--- config.mk ---
export PLATFORM = ihp-sg13g2
export DESIGN_NAME = stall_flush_ctrl
export DESIGN_NICKNAME = d
export VERILOG_FILES = /design/src/rtl/stall_flush_ctrl.sv
export SDC_FILE = /design/constraint.sdc
export NUM_CORES = 1
export LEC_CHECK = 0
export ABC_AREA = 1
export BUFFER_PORTS_ARGS = -buffer_cell sg13g2_buf_2
export CAP_MARGIN = 20
export CORE_UTILIZATION = 35
export DETAILED_ROUTE_END_ITERATION = 12
export SYNTH_ARGS = -nofsm -noshare
export SYNTH_HDL_FRONTEND = slang
export SYNTH_SLANG_ARGS = --single-unit
--- constraint.sdc ---
create_clock -name clk -period 0.94 [get_ports clk]
set_input_delay 0.282 -clock clk [delete_from_list [all_inputs] [get_ports clk]]
set_output_delay 0.282 -clock clk [all_outputs]
set_load 0.02 [all_outputs]
--- src/rtl/stall_flush_ctrl.sv ---
`default_nettype none
// ============================================================================
//  Module      : stall_flush_ctrl
//  Description : Pipeline stall/flush controller. Merges level stall requests,
//                a data-hazard bubble request and a timed hold into one stall
//                vector. Also provides a one-cycle flush FSM state, a
//                registered flush pulse and a sticky stall-deadlock watchdog.
//  Ports       : clk, rst (async, active-high)
//                stall_req[NUM_REQ]  - level stall requests
//                bubble_req          - bubble request (lowest priority)
//                hold_start/hold_len - start a hold of hold_len cycles
//                flush               - flush request
//                stall[NUM_STAGES]   - combinational stall vector (bit 0 = PC)
//                flush_o             - flush delayed by one cycle
//                hold_busy           - FSM is in HOLD
//                deadlock            - sticky watchdog flag
//  Revision    : 1.0 - initial release
// ============================================================================
module stall_flush_ctrl #(
  parameter int                     NUM_STAGES   = 13,
  parameter int                     NUM_REQ      = 3,
  parameter logic [4*NUM_REQ-1:0]   REQ_STAGE    = 12'h123,
  parameter int                     BUBBLE_STAGE = 3,
  parameter int                     HOLD_STAGE   = 3,
  parameter int                     CNT_W        = 4,
  parameter int                     WDOG_LIMIT   = 64
) (
  input  logic                  clk,
  input  logic                  rst,
  input  logic [NUM_REQ-1:0]    stall_req,
  input  logic                  bubble_req,
  input  logic                  hold_start,
  input  logic [CNT_W-1:0]      hold_len,
  input  logic                  flush,
  output logic [NUM_STAGES-1:0] stall,
  output logic                  flush_o,
  output logic                  hold_busy,
  output logic                  deadlock
);

  localparam logic [1:0] S_IDLE  = 2'd0;
  localparam logic [1:0] S_HOLD  = 2'd1;
  localparam logic [1:0] S_FLUSH = 2'd2;

  localparam int RUN_W = $clog2(WDOG_LIMIT + 1);

  logic [1:0]            state;
  logic [CNT_W-1:0]      hold_cnt;
  logic [RUN_W-1:0]      run_cnt;
  logic [RUN_W-1:0]      run_next;
  logic [NUM_STAGES-1:0] req_stall;

  // Bits 0..k set: a request at stage k freezes everything upstream of it.
  function automatic logic [NUM_STAGES-1:0] mask(input logic [3:0] k);
    logic [NUM_STAGES-1:0] m;
    for (int i = 0; i < NUM_STAGES; i++) begin
      m[i] = (i <= int'(k));
    end
    return m;
  endfunction

  // Masks are nested, so the OR is simply the widest active request.
  always_comb begin
    req_stall = '0;
    for (int i = 0; i < NUM_REQ; i++) begin
      if (stall_req[i]) begin
        req_stall = req_stall | mask(REQ_STAGE[4*i +: 4]);
      end
    end
    if (state == S_HOLD) begin
      req_stall = req_stall | mask(4'(HOLD_STAGE));
    end
  end

  // Flush beats everything; the bubble only fills in when nothing else stalls.
  always_comb begin
    stall = '0;
    if (rst || flush || (state == S_FLUSH)) begin
      stall = '0;
    end else if (|req_stall) begin
      stall = req_stall;
    end else if (bubble_req) begin
      stall[BUBBLE_STAGE] = 1'b1;
    end
  end

  always_ff @(posedge clk or posedge rst) begin
    if (rst) begin
      state    <= S_IDLE;
      hold_cnt <= '0;
    end else if (flush) begin
      state    <= S_FLUSH;
      hold_cnt <= '0;
    end else begin
      case (state)
        S_IDLE: begin
          if (hold_start && (hold_len != '0)) begin
            state    <= S_HOLD;
            hold_cnt <= hold_len;
          end
        end
        S_HOLD: begin
          // Leaving on the count of 1 makes the hold last exactly hold_len cycles.
          if (hold_cnt == CNT_W'(1)) begin
            state <= S_IDLE;
          end
          hold_cnt <= hold_cnt - CNT_W'(1);
        end
        S_FLUSH: begin
          state <= S_IDLE;
        end
        default: begin
          state    <= S_IDLE;
          hold_cnt <= '0;
        end
      endcase
    end
  end

  assign hold_busy = (state == S_HOLD);

  always_ff @(posedge clk or posedge rst) begin
    if (rst) begin
      flush_o <= 1'b0;
    end else begin
      flush_o <= flush;
    end
  end

  // Watchdog counts consecutive cycles with the PC frozen, saturating.
  always_comb begin
    run_next = '0;
    if (flush) begin
      run_next = '0;
    end else if (stall[0]) begin
      run_next = (run_cnt == RUN_W'(WDOG_LIMIT)) ? run_cnt : run_cnt + RUN_W'(1);
    end else begin
      run_next = '0;
    end
  end

  always_ff @(posedge clk or posedge rst) begin
    if (rst) begin
      run_cnt  <= '0;
      deadlock <= 1'b0;
    end else begin
      run_cnt  <= run_next;
      deadlock <= flush ? 1'b0 : (deadlock | (run_next == RUN_W'(WDOG_LIMIT)));
    end
  end

endmodule
`default_nettype wire
==> results of run 1 <==
-- state kept, by name, indices dropped and copies added (netlist names) --
| signal | cells |
|---|---|
| deadlock | 1 |
| flush_o | 1 |
| state | 2 |
| run_cnt | 7 |
| hold_cnt | 4 |
-- report_power, final --
part           internal [uW]  switching [uW]
Clock                    108             149
Sequential               893            16.7
Combinational           95.9             114
Total                   1100             280
-- worst max-delay path: stages (launching register included) --
cell      delay (ns)
dfrbpq_2        0.20
inv_2           0.03
nand2_2         0.03
nand3_1         0.10
nor2_2          0.08
a221oi_1        0.09
nor2_2          0.08
buf_8           0.09
-- Yosys cell counts --
master    number  area [um^2]
a21oi_1        5         45.4
a221oi_1       1         14.5
a22oi_1        3         32.5
and2_1         1         9.07
and3_1         1         12.7
buf_1         11         79.8
buf_2          1         9.07
dfrbpq_1      15          735
inv_1         15         81.6
nand2_1       14          102
nand2_2        2         21.8
nand2b_1       1         9.07
nand3_1        3         27.2
nand4_1        2         21.8
nor2_1        17          123
nor2_2         1         10.9
nor2b_2        1         12.7
nor3_1         2         18.1
nor3_2         1         16.3
nor4_1         1         10.9
o21ai_1        9         81.6
tielo          1         7.26
xnor2_1        4         58.1
xor2_1         1         14.5
-- path summary, 6_finish.rpt --
check | cells after the start | start | slack (ns) | end
max in group asynchronous | 4 | rst | 0.37 | hold_cnt[2]$_DFFE_PP0P_
min | 2 | hold_cnt[0]$_DFFE_PP0P_ | 0.30 | hold_cnt[0]$_DFFE_PP0P_
max reg2reg | 12 | state[1]$_DFFE_PP0P_ | -0.20 | deadlock$_DFF_PP0_
min reg2reg | 2 | hold_cnt[0]$_DFFE_PP0P_ | 0.30 | hold_cnt[0]$_DFFE_PP0P_
min in group asynchronous | 4 | rst | 0.53 | state[0]$_DFFE_PP0P_
max | 7 | state[1]$_DFFE_PP0P_ | -0.22 | stall[3]
-- final cells by class --
type	count	area, um^2	area share (%)
Multi-Input combinational cell	70	715	32.4
Clock buffer	5	45.4	2.06
Sequential cell	15	738	33.5
Inverter	15	103	4.69
Tie cell	9	65.3	2.96
Timing Repair Buffer	56	533	24.2
Clock inverter	1	5.44	0.247
-- per-stage QoR --
| step | hold WS [ns] | setup WS (ns) | instance area (um^2) |
|---|---|---|---|
| 2_1_floorplan | 0.278 | -0.0348 | 1650 |
| 3_3_place_gp | 0.287 | -0.165 | 1970 |
| 3_5_place_dp | 0.303 | -0.217 | 1970 |
| 4_1_cts | 0.311 | -0.248 | 2140 |
| 5_1_grt | 0.336 | -0.306 | 2210 |
| 6_report | 0.305 | -0.224 | 2210 |
-- layer usage --
metal | share of wire (%) | up-vias | GRT usage [%] | wire (um)
Metal1 | - | 474 | - | -
Metal2 | 57 | 356 | 12.5 | 1900
Metal3 | 40 | 28 | 7.30 | 1330
Metal4 | 3.4 | 4 | 0 | 115
Metal5 | 0.48 | - | 0 | 16
-- what timing repair did --
item                                    4_1_cts  5_1_grt
setup buffers                                 5        3
pin swaps                                     7        6
endpoints found under the setup margin       10       13
resized for setup                            13       13
-- logic make-up (layout without fill, tap and decap cells) --
family                 after synthesis  after routing  synth area share, %
flip-flops                          15             15                 47.3
XOR/XNOR                             5              5                 4.67
buffers and inverters               27             77                 11.0
other                                1              9                0.467
AO/OA/AOI/OAI                       18             18                 11.2
AND/OR/NAND/NOR                     47             47                 25.4
==> metrics.txt, run 1 <==
initial DRC count 40; Clock Latency Late Sink roughly 0.18 ns; Finished Layout Cells about 170; initial antenna violation count 0; Die Ht slightly above 100 um; Arrival @ worst endpoint a little under 0.9 ns; Peak Freq 859 MHz; distinct cell type count after synthesis 24; area delta synth->final 41.9%; Wirelength per Cell a little under 20 um; port bufs 18; DRC violations left 0; Leak around 0.14 uW; DRT antenna net count 0; fraction of layout cells with a size suffix above 1 a little over a third; Worst Path Required 0.66 ns; minimum clock period between 1 and 1.5 ns; core area 4260 um^2; Tapcells 0; CTS root buf buf_2; register area share after synthesis 47.3%; clk slew on worst S/H paths ~0.050 ns; largest net degree at the start of global routing 9; vias per cell 5.04; via count 862; Final Worst Setup Slack -0.224 ns; IO Pins 28; most frequent cells in the layout buf_1 (29), buf_2 (26), dfrbpq_1 (13); startpoint types flip-flop; die width about 100 um; worst relative slew slack between 90% and 100%; cell count after synthesis between 100 and 150; Initial Utilization 36.5%; most common cell after layout, fill and taps aside buf_1; YS warnings 1; critical path class reg -> out; MaxCap Viol Count 0; Finish-stage setup viols 6; Placed Cells 159; Layout fillers 263; RSZ-0062 raised after global routing yes; clock sinks 15; TritonCTS clock tree built; first-pass GRT wire length ~5300 um; Avg Cell Area, Syn ~14 um^2; Max Slew Vio Count 0; final wirelength between 3000 and 4000 um; Final Skew approximately 0.0046 ns; H-tree levels 2; Pwr Density 624 nW/um^2; Placer Congestion around 0.51; HP Class reg -> reg; vias in the first global route 870; number of iterations in the first detailed-routing pass 4; outcome finished with violations; Worst-Margin Slew about 0.15 ns; Yosys reg bits 15; Synth Cell Area roughly 1600 um^2; ANT cells 0; Die ar. around 10000 um^2; endpoint class of the critical path output port; fin util around half; pins over their fanout limit 0; period utilization 124%; Final Power around 1400 uW; peak supply drop 3.51 mV; violated checks setup timing; setup_tns -1.07 ns; total CTS buffers 5; crit path max fanout 2; Total GRT Usage around 4.8%; grt ovf 0; Clock Path Buffers 2; HPWL after DPL 2480 um; Post-CTS Hold Buffers 0; num rows 17; final hold vios 0; final net count about 180
No activity file was read; power rests on OpenSTA's default activity.
==> run 2, diff against run 1 <==
CORE_AREA = 18 18 81 84   (was default)
CORE_UTILIZATION = default   (was 35)
DIE_AREA = 0 0 99 102   (was default)
PLACE_DENSITY = 0.67   (was default)
SLEW_MARGIN = 30   (was default)
==> run 2 against run 1 <==
Compared with the run above:
- the flow still finishes with violations (setup timing)
- cell area up 3.9%
- worst setup slack worse by 0.058 ns
- critical path depth unchanged
- register-to-register slack better by 0.04 ns
- sequential cell count unchanged
- clock power down 3%
- global-route usage up 0.27 points
- total power up 0.46%
- die area down 2.3%
- largest power group unchanged
==> metrics.txt, run 2 (synthesized netlist as in run 1, its figures left out) <==
r2r setup slk -0.16 ns (+0.04 ns); Tapcells 0 (unchanged); minimum clock period 1.22 ns (+0.0582 ns); number of iterations in the first detailed-routing pass 4 (unchanged); Initial Utilization 38.8% (+2.2 points); period utilization 130% (+6.2 points); peak supply drop 3.96 mV (+13%); Largest regs run_cnt: 7 flops, hold_cnt: 4 flops, state: 2 flops; max FFs per register 7 (unchanged); final wirelength 3520 um (+4.7%); Wirelength per Cell 19.9 um (+1.1%); Worst-Margin Slew 0.170 ns (+0.0201 ns); hold slack 0.302 ns (-0.00316 ns); RSZ-0062 raised after global routing yes; initial antenna violation count 0 (unchanged); Crit-path slowest cell dfrbpq_1; final net count 190 (+3.3%); Finish-stage setup viols 7 (+1); Die ar. 10100 um^2 (-2.3%); TritonCTS clock tree built; CP dominant cell by count nor2_2; DRC violations left 0 (unchanged); HPWL after DPL 2560 um (+3.1%); initial DRC count 73 (+83%); ANT cells 0 (unchanged); pins over their fanout limit 0 (unchanged); Final Skew 0.00952 ns (+0.00492 ns); Reg-to-Reg End deadlock$_DFF_PP0_; Clock Latency Late Sink 0.18 ns (about the same); first-pass GRT wire length 5440 um (+2.4%); via count 917 (+6.4%); Placer Congestion 0.521 (+3.1%); num rows 17 (unchanged); vias per cell 5.18 (+2.8%); Critical Path Source state[1]$_DFFE_PP0P_; Worst Path Required 0.66 ns (about the same); startpoint types flip-flop; setup_tns -1.39 ns (-0.318 ns); worst r2r src state[1]$_DFFE_PP0P_; Arrival @ worst endpoint 0.94 ns (+0.06 ns); area delta synth->final 47.4%; CP endpoint stall[3]; endpoint class of the critical path output port; grt ovf 0 (unchanged); Multi-input gate area 715 um^2 (unchanged); fraction of layout cells with a size suffix above 1 33.9% (-1.8 points); Max Slew Vio Count 0 (unchanged); vias in the first global route 847 (-2.6%); Crit path largest cell delay 0.20 ns (about the same); critical path class reg -> out; CTS root buf buf_2; H-tree levels 2 (unchanged); largest net degree at the start of global routing 9 (unchanged); most common cell after layout, fill and taps aside buf_1; outcome finished with violations; Register Area 738 um^2 (unchanged); R2R depth 12 (unchanged); Final Worst Setup Slack -0.282 ns (-0.0582 ns); clk slew on worst S/H paths 0.05 ns (about the same); total CTS buffers 5 (unchanged); most flop-heavy register run_cnt; die width 99 um (-2.6%); violated checks setup timing; Clock Path Buffers 2 (unchanged); Layout fillers 235 (-11%); MaxCap Viol Count 0 (unchanged); Total GRT Usage 5.04% (+0.27 points); final hold vios 0 (unchanged); crit-path cells inv_2 > nand2_2 > nand3_1 > nor2_2 > a221oi_1 > nor2_2 > buf_8; most frequent cells in the layout buf_1 (36), buf_2 (22), dfrbpq_1 (13); core area 4010 um^2 (-5.8%); worst relative slew slack 93.2% (-0.80 points); Peak Freq 818 MHz (-4.8%); port bufs 18 (unchanged); Post-CTS Hold Buffers 0 (unchanged); Pwr Density 604 nW/um^2 (-3.3%); DRT antenna net count 0 (unchanged); clock sinks 15 (unchanged); Die Ht 102 um (+0.34%); HP Class reg -> reg; IO Pins 28 (unchanged); crit path max fanout 2 (unchanged); Leak 0.119 uW (-13%)
[run 2: cell types whose count changed in the layout (fill, tap and decap cells not counted), sizes merged]
cell	before	now
buf	61	67
[run 2: through the flow]
stage                     area, um^2  setup slack (ns)  power (uW)  util (%)  cells
after global routing            2290            -0.342        1440      57.1    177
after CTS                       2200            -0.255        1370      54.9    174
after detailed placement        1990            -0.209        1090      49.7    161
after floorplan                 1650           -0.0348        1020         -    121
final                           2290            -0.282        1380      57.1    177
after global placement          1990            -0.165        1090      49.7    161
[run 2: worst max-delay path, delay by kind of cell, from the launching register on]
family | cells | cell delay [ns]
AOI/OAI and AO/OA | 1 | 0.09
DFF | 1 | 0.20
and+or+nand+nor | 4 | 0.34
buffers and inverters | 2 | 0.13
[run 2: area by class of cell]
type | count | share of cell area, %
clock buffers | 5 | 1.98
flip-flops and latches | 15 | 32.2
repair buffers | 62 | 27.0
tie cells | 9 | 2.85
clock inverters | 1 | 0.238
inverters | 15 | 4.51
multi-input cells | 70 | 31.2
[run 2: per-layer routing]
layer / routed length, um / vias to the layer above / part of all wire, % / track usage, %
Metal1: - / 487 / - / -
Metal2: 1980 / 392 / 56 / 13.9
Metal3: 1270 / 38 / 36 / 6.50
Metal4: 266 / 0 / 7.6 / 0.564
Metal5: 0 / - / 0 / 0
[run 2: where the power goes]
part	total, uW	internal (uW)	switching (uW)
clock network	250	108	142
logic	224	105	119
registers	909	894	15.6
[run 2: worst min-delay path by stage]
stage | start | to | slack [ns] | cells past startpoint
floorplan | hold_cnt[0]$_DFFE_PP0P_ | hold_cnt[0]$_DFFE_PP0P_ | 0.28 | 2
global placement | deadlock$_DFF_PP0_ | deadlock$_DFF_PP0_ | 0.29 | 2
detailed placement | deadlock$_DFF_PP0_ | deadlock$_DFF_PP0_ | 0.29 | 2
CTS | deadlock$_DFF_PP0_ | deadlock$_DFF_PP0_ | 0.30 | 2
global route | deadlock$_DFF_PP0_ | deadlock$_DFF_PP0_ | 0.32 | 2
finish | deadlock$_DFF_PP0_ | deadlock$_DFF_PP0_ | 0.30 | 2
[run 2: repair_timing]
action / 4_1_cts / 5_1_grt
pin swaps: 13 / 12
resized for setup: 16 / 13
setup endpoints to repair: 10 / 16
setup buffers: 11 / 3
==> run 3, diff against run 2 <==
clock period = 1.04 ns   (was 0.94 ns; I/O delays follow)
==> run 3 against run 2 <==
Compared with the run above:
- the flow still finishes with violations (setup timing)
- utilization is 4.7 points lower
- sequential power down 9.7%
- die area unchanged
- critical path type unchanged
- critical endpoint unchanged
- largest cell class unchanged
==> metrics.txt, run 3 (synthesized netlist as in run 1, its figures left out) <==
die width 99 um (unchanged); Pwr Density 577 nW/um^2 (-4.4%); core area 4010 um^2 (unchanged); Peak Freq about 800 MHz; HPWL after DPL 2520 um (-1.4%); CP dominant cell by count nor2_2; area delta synth->final 35.4%; Wirelength per Cell 18.7 um (-6.2%); minimum clock period around 1.3 ns; number of iterations in the first detailed-routing pass 4 (unchanged); DP Worst Slack -0.155 ns (+0.0545 ns); DRT antenna net count 0 (unchanged); Crit-path slowest cell dfrbpq_2; busiest grt layer Metal2; Worst-Margin Slew 0.173 ns (+0.00277 ns); Total GRT Usage 4.82% (-0.22 points); Crit path largest cell delay 0.21 ns (about the same); Layout fillers 239 (+1.7%); clock sinks 15 (unchanged); Clock Path Buffers 2 (unchanged); Finish-stage setup viols 5 (-2); CTS root buf buf_2; initial antenna violation count 0 (unchanged); Clock Latency Late Sink 0.18 ns (about the same); worst r2r src state[1]$_DFFE_PP0P_; grt ovf 0 (unchanged); violated checks setup timing; final net count 182 (-4.2%); clk slew on worst S/H paths 0.05 ns (about the same); Tapcells 0 (unchanged); most frequent cells in the layout buf_1 (31), buf_2 (25), inv_1 (13), dfrbpq_1 (13), nor2_1 (11); vias per cell 4.80 (-7.3%); total CTS buffers 5 (unchanged); R2R depth 12 (unchanged); first-pass GRT wire length 5160 um (-5.3%); setup_tns -0.699 ns (+0.689 ns); via count 812 (-11%); r2r setup slk -0.06 ns (+0.10 ns); Metal2 usage 13.3% (-0.66 points); crit path max fanout 2 (unchanged); hold depth 2 (unchanged); num rows 17 (unchanged); MaxCap Viol Count 0 (unchanged); RSZ-0062 raised after global routing yes; Reg-to-Reg End deadlock$_DFF_PP0_; outcome finished with violations; NetSw 236 uW (-15%); Largest regs run_cnt: 7 flops, hold_cnt: 4 flops, state: 2 flops; DRC violations left 0 (unchanged); internal power 978 uW (-12%); pins over their fanout limit 0 (unchanged); Hold Crit Start deadlock$_DFF_PP0_; clock share of power 18.5% (+0.4 points); Leak 0.129 uW (+7.7%); Max Slew Vio Count 0 (unchanged); endpoint class of the critical path output port; combinational fraction of design power 13.9% (-2.3 points); Placed Cells 156 (-3.1%); most flop-heavy register run_cnt; hold slack 0.295 ns (-0.00690 ns); Hold Path End deadlock$_DFF_PP0_; Initial Utilization 38.8% (unchanged); ANT cells 0 (unchanged); initial DRC count 67 (-8.2%); crit-path cells inv_4 > nand2_2 > nand3_1 > nor2_2 > a221oi_1 > nor2_2 > buf_8; Post-CTS Hold Buffers 0 (unchanged); largest net degree at the start of global routing 9 (unchanged); max FFs per register 7 (unchanged); Register Area 738 um^2 (unchanged); H-tree levels 2 (unchanged); final hold vios 0 (unchanged); vias in the first global route 843 (-0.47%); worst relative slew slack 93.1% (-0.11 points); Placer Congestion 0.489 (-6.0%); most common cell after layout, fill and taps aside buf_1; fraction of layout cells with a size suffix above 1 28.4% (-5.5 points); Metal4 GRT Util 0% (-0.56 points); Final Skew 0.00908 ns (-0.000441 ns); period utilization 121%; Flop pwr share 67.6% (+1.9 points); Arrival @ worst endpoint 0.94 ns (about the same); IO Pins 28 (unchanged); peak supply drop 6.86 mV (+73%); final wirelength 3150 um (-10%); Multi-input gate area 679 um^2 (-5.1%); Die ar. 10100 um^2 (unchanged); HP Class reg -> reg; TritonCTS clock tree built; Final Worst Setup Slack -0.217 ns (+0.0653 ns); Metal3 global-route usage 6.69% (+0.19 points); Die Ht 102 um (unchanged); port bufs 18 (unchanged); fin util 52.5% (-4.7 points); critical path class reg -> out; Switching Share 19.4% (-0.54 points); Worst Path Required 0.73 ns (+0.07 ns); startpoint types flip-flop; Finished Layout Cells 169 (-4.5%)
==> run 3: cell types whose count changed in the layout (fill, tap and decap cells not counted) <==
cell	delta
nor3_1	+2
nor2_2	-3
inv_8	-1
buf_1	-5
nand2_1	+3
nor3_2	-2
inv_2	-1
buf_2	+3
buf_8	-5
buf_4	-1
nor2_1	+3
inv_4	+1
inv_1	+1
nand2_2	-3
==> run 3: repair_timing <==
action,4_1_cts,5_1_grt
setup buffers,5,5
cloned,0,0
pin swaps,5,6
endpoints found under the setup margin,6,7
resized for setup,14,2
==> run 3: area by class of cell <==
type,instances,area share [%]
sequential,15,35.1
clock inverter,1,0.259
timing repair buffer,54,22.7
inverter,15,4.48
tie,9,3.10
clock buffer,5,2.16
multi-input combinational,70,32.2
==> run 3: power by group through the flow <==
stage / logic (uW) / clock network, uW / registers, uW
after floorplan: 95.0 / 0 / 827
after global placement: 143 / 0 / 829
after detailed placement: 149 / 0 / 829
after CTS: 164 / 231 / 821
after global routing: 187 / 255 / 822
final: 168 / 225 / 821
==> run 3: critical path: cells and delay by family, from the launching register on <==
kind            cells  cell delay, ns
buf+inv             2            0.12
flops               1            0.21
compound gates      1            0.09
simple gates        4            0.33
==> run 3: worst max path at each step <==
stage	startpoint	endpoint	cells past startpoint
floorplan	flush	stall[1]	4
global placement	stall_req[0]	stall[3]	7
detailed placement	stall_req[0]	stall[3]	7
CTS	state[1]$_DFFE_PP0P_	stall[3]	7
global route	state[1]$_DFFE_PP0P_	stall[3]	7
finish	state[1]$_DFFE_PP0P_	stall[3]	7
==> run 3: through the flow <==
stage | instance area (um^2) | total power, uW
after detailed placement | 1920 | 978
final | 2100 | 1210
after global routing | 2100 | 1260
after global placement | 1920 | 972
after floorplan | 1630 | 922
after CTS | 2070 | 1220
==> run 3: layer usage <==
layer / vias up / wire (um)
Metal1: 466 / -
Metal2: 340 / 1980
Metal3: 6 / 1150
Metal4: 0 / 21
Metal5: - / 0
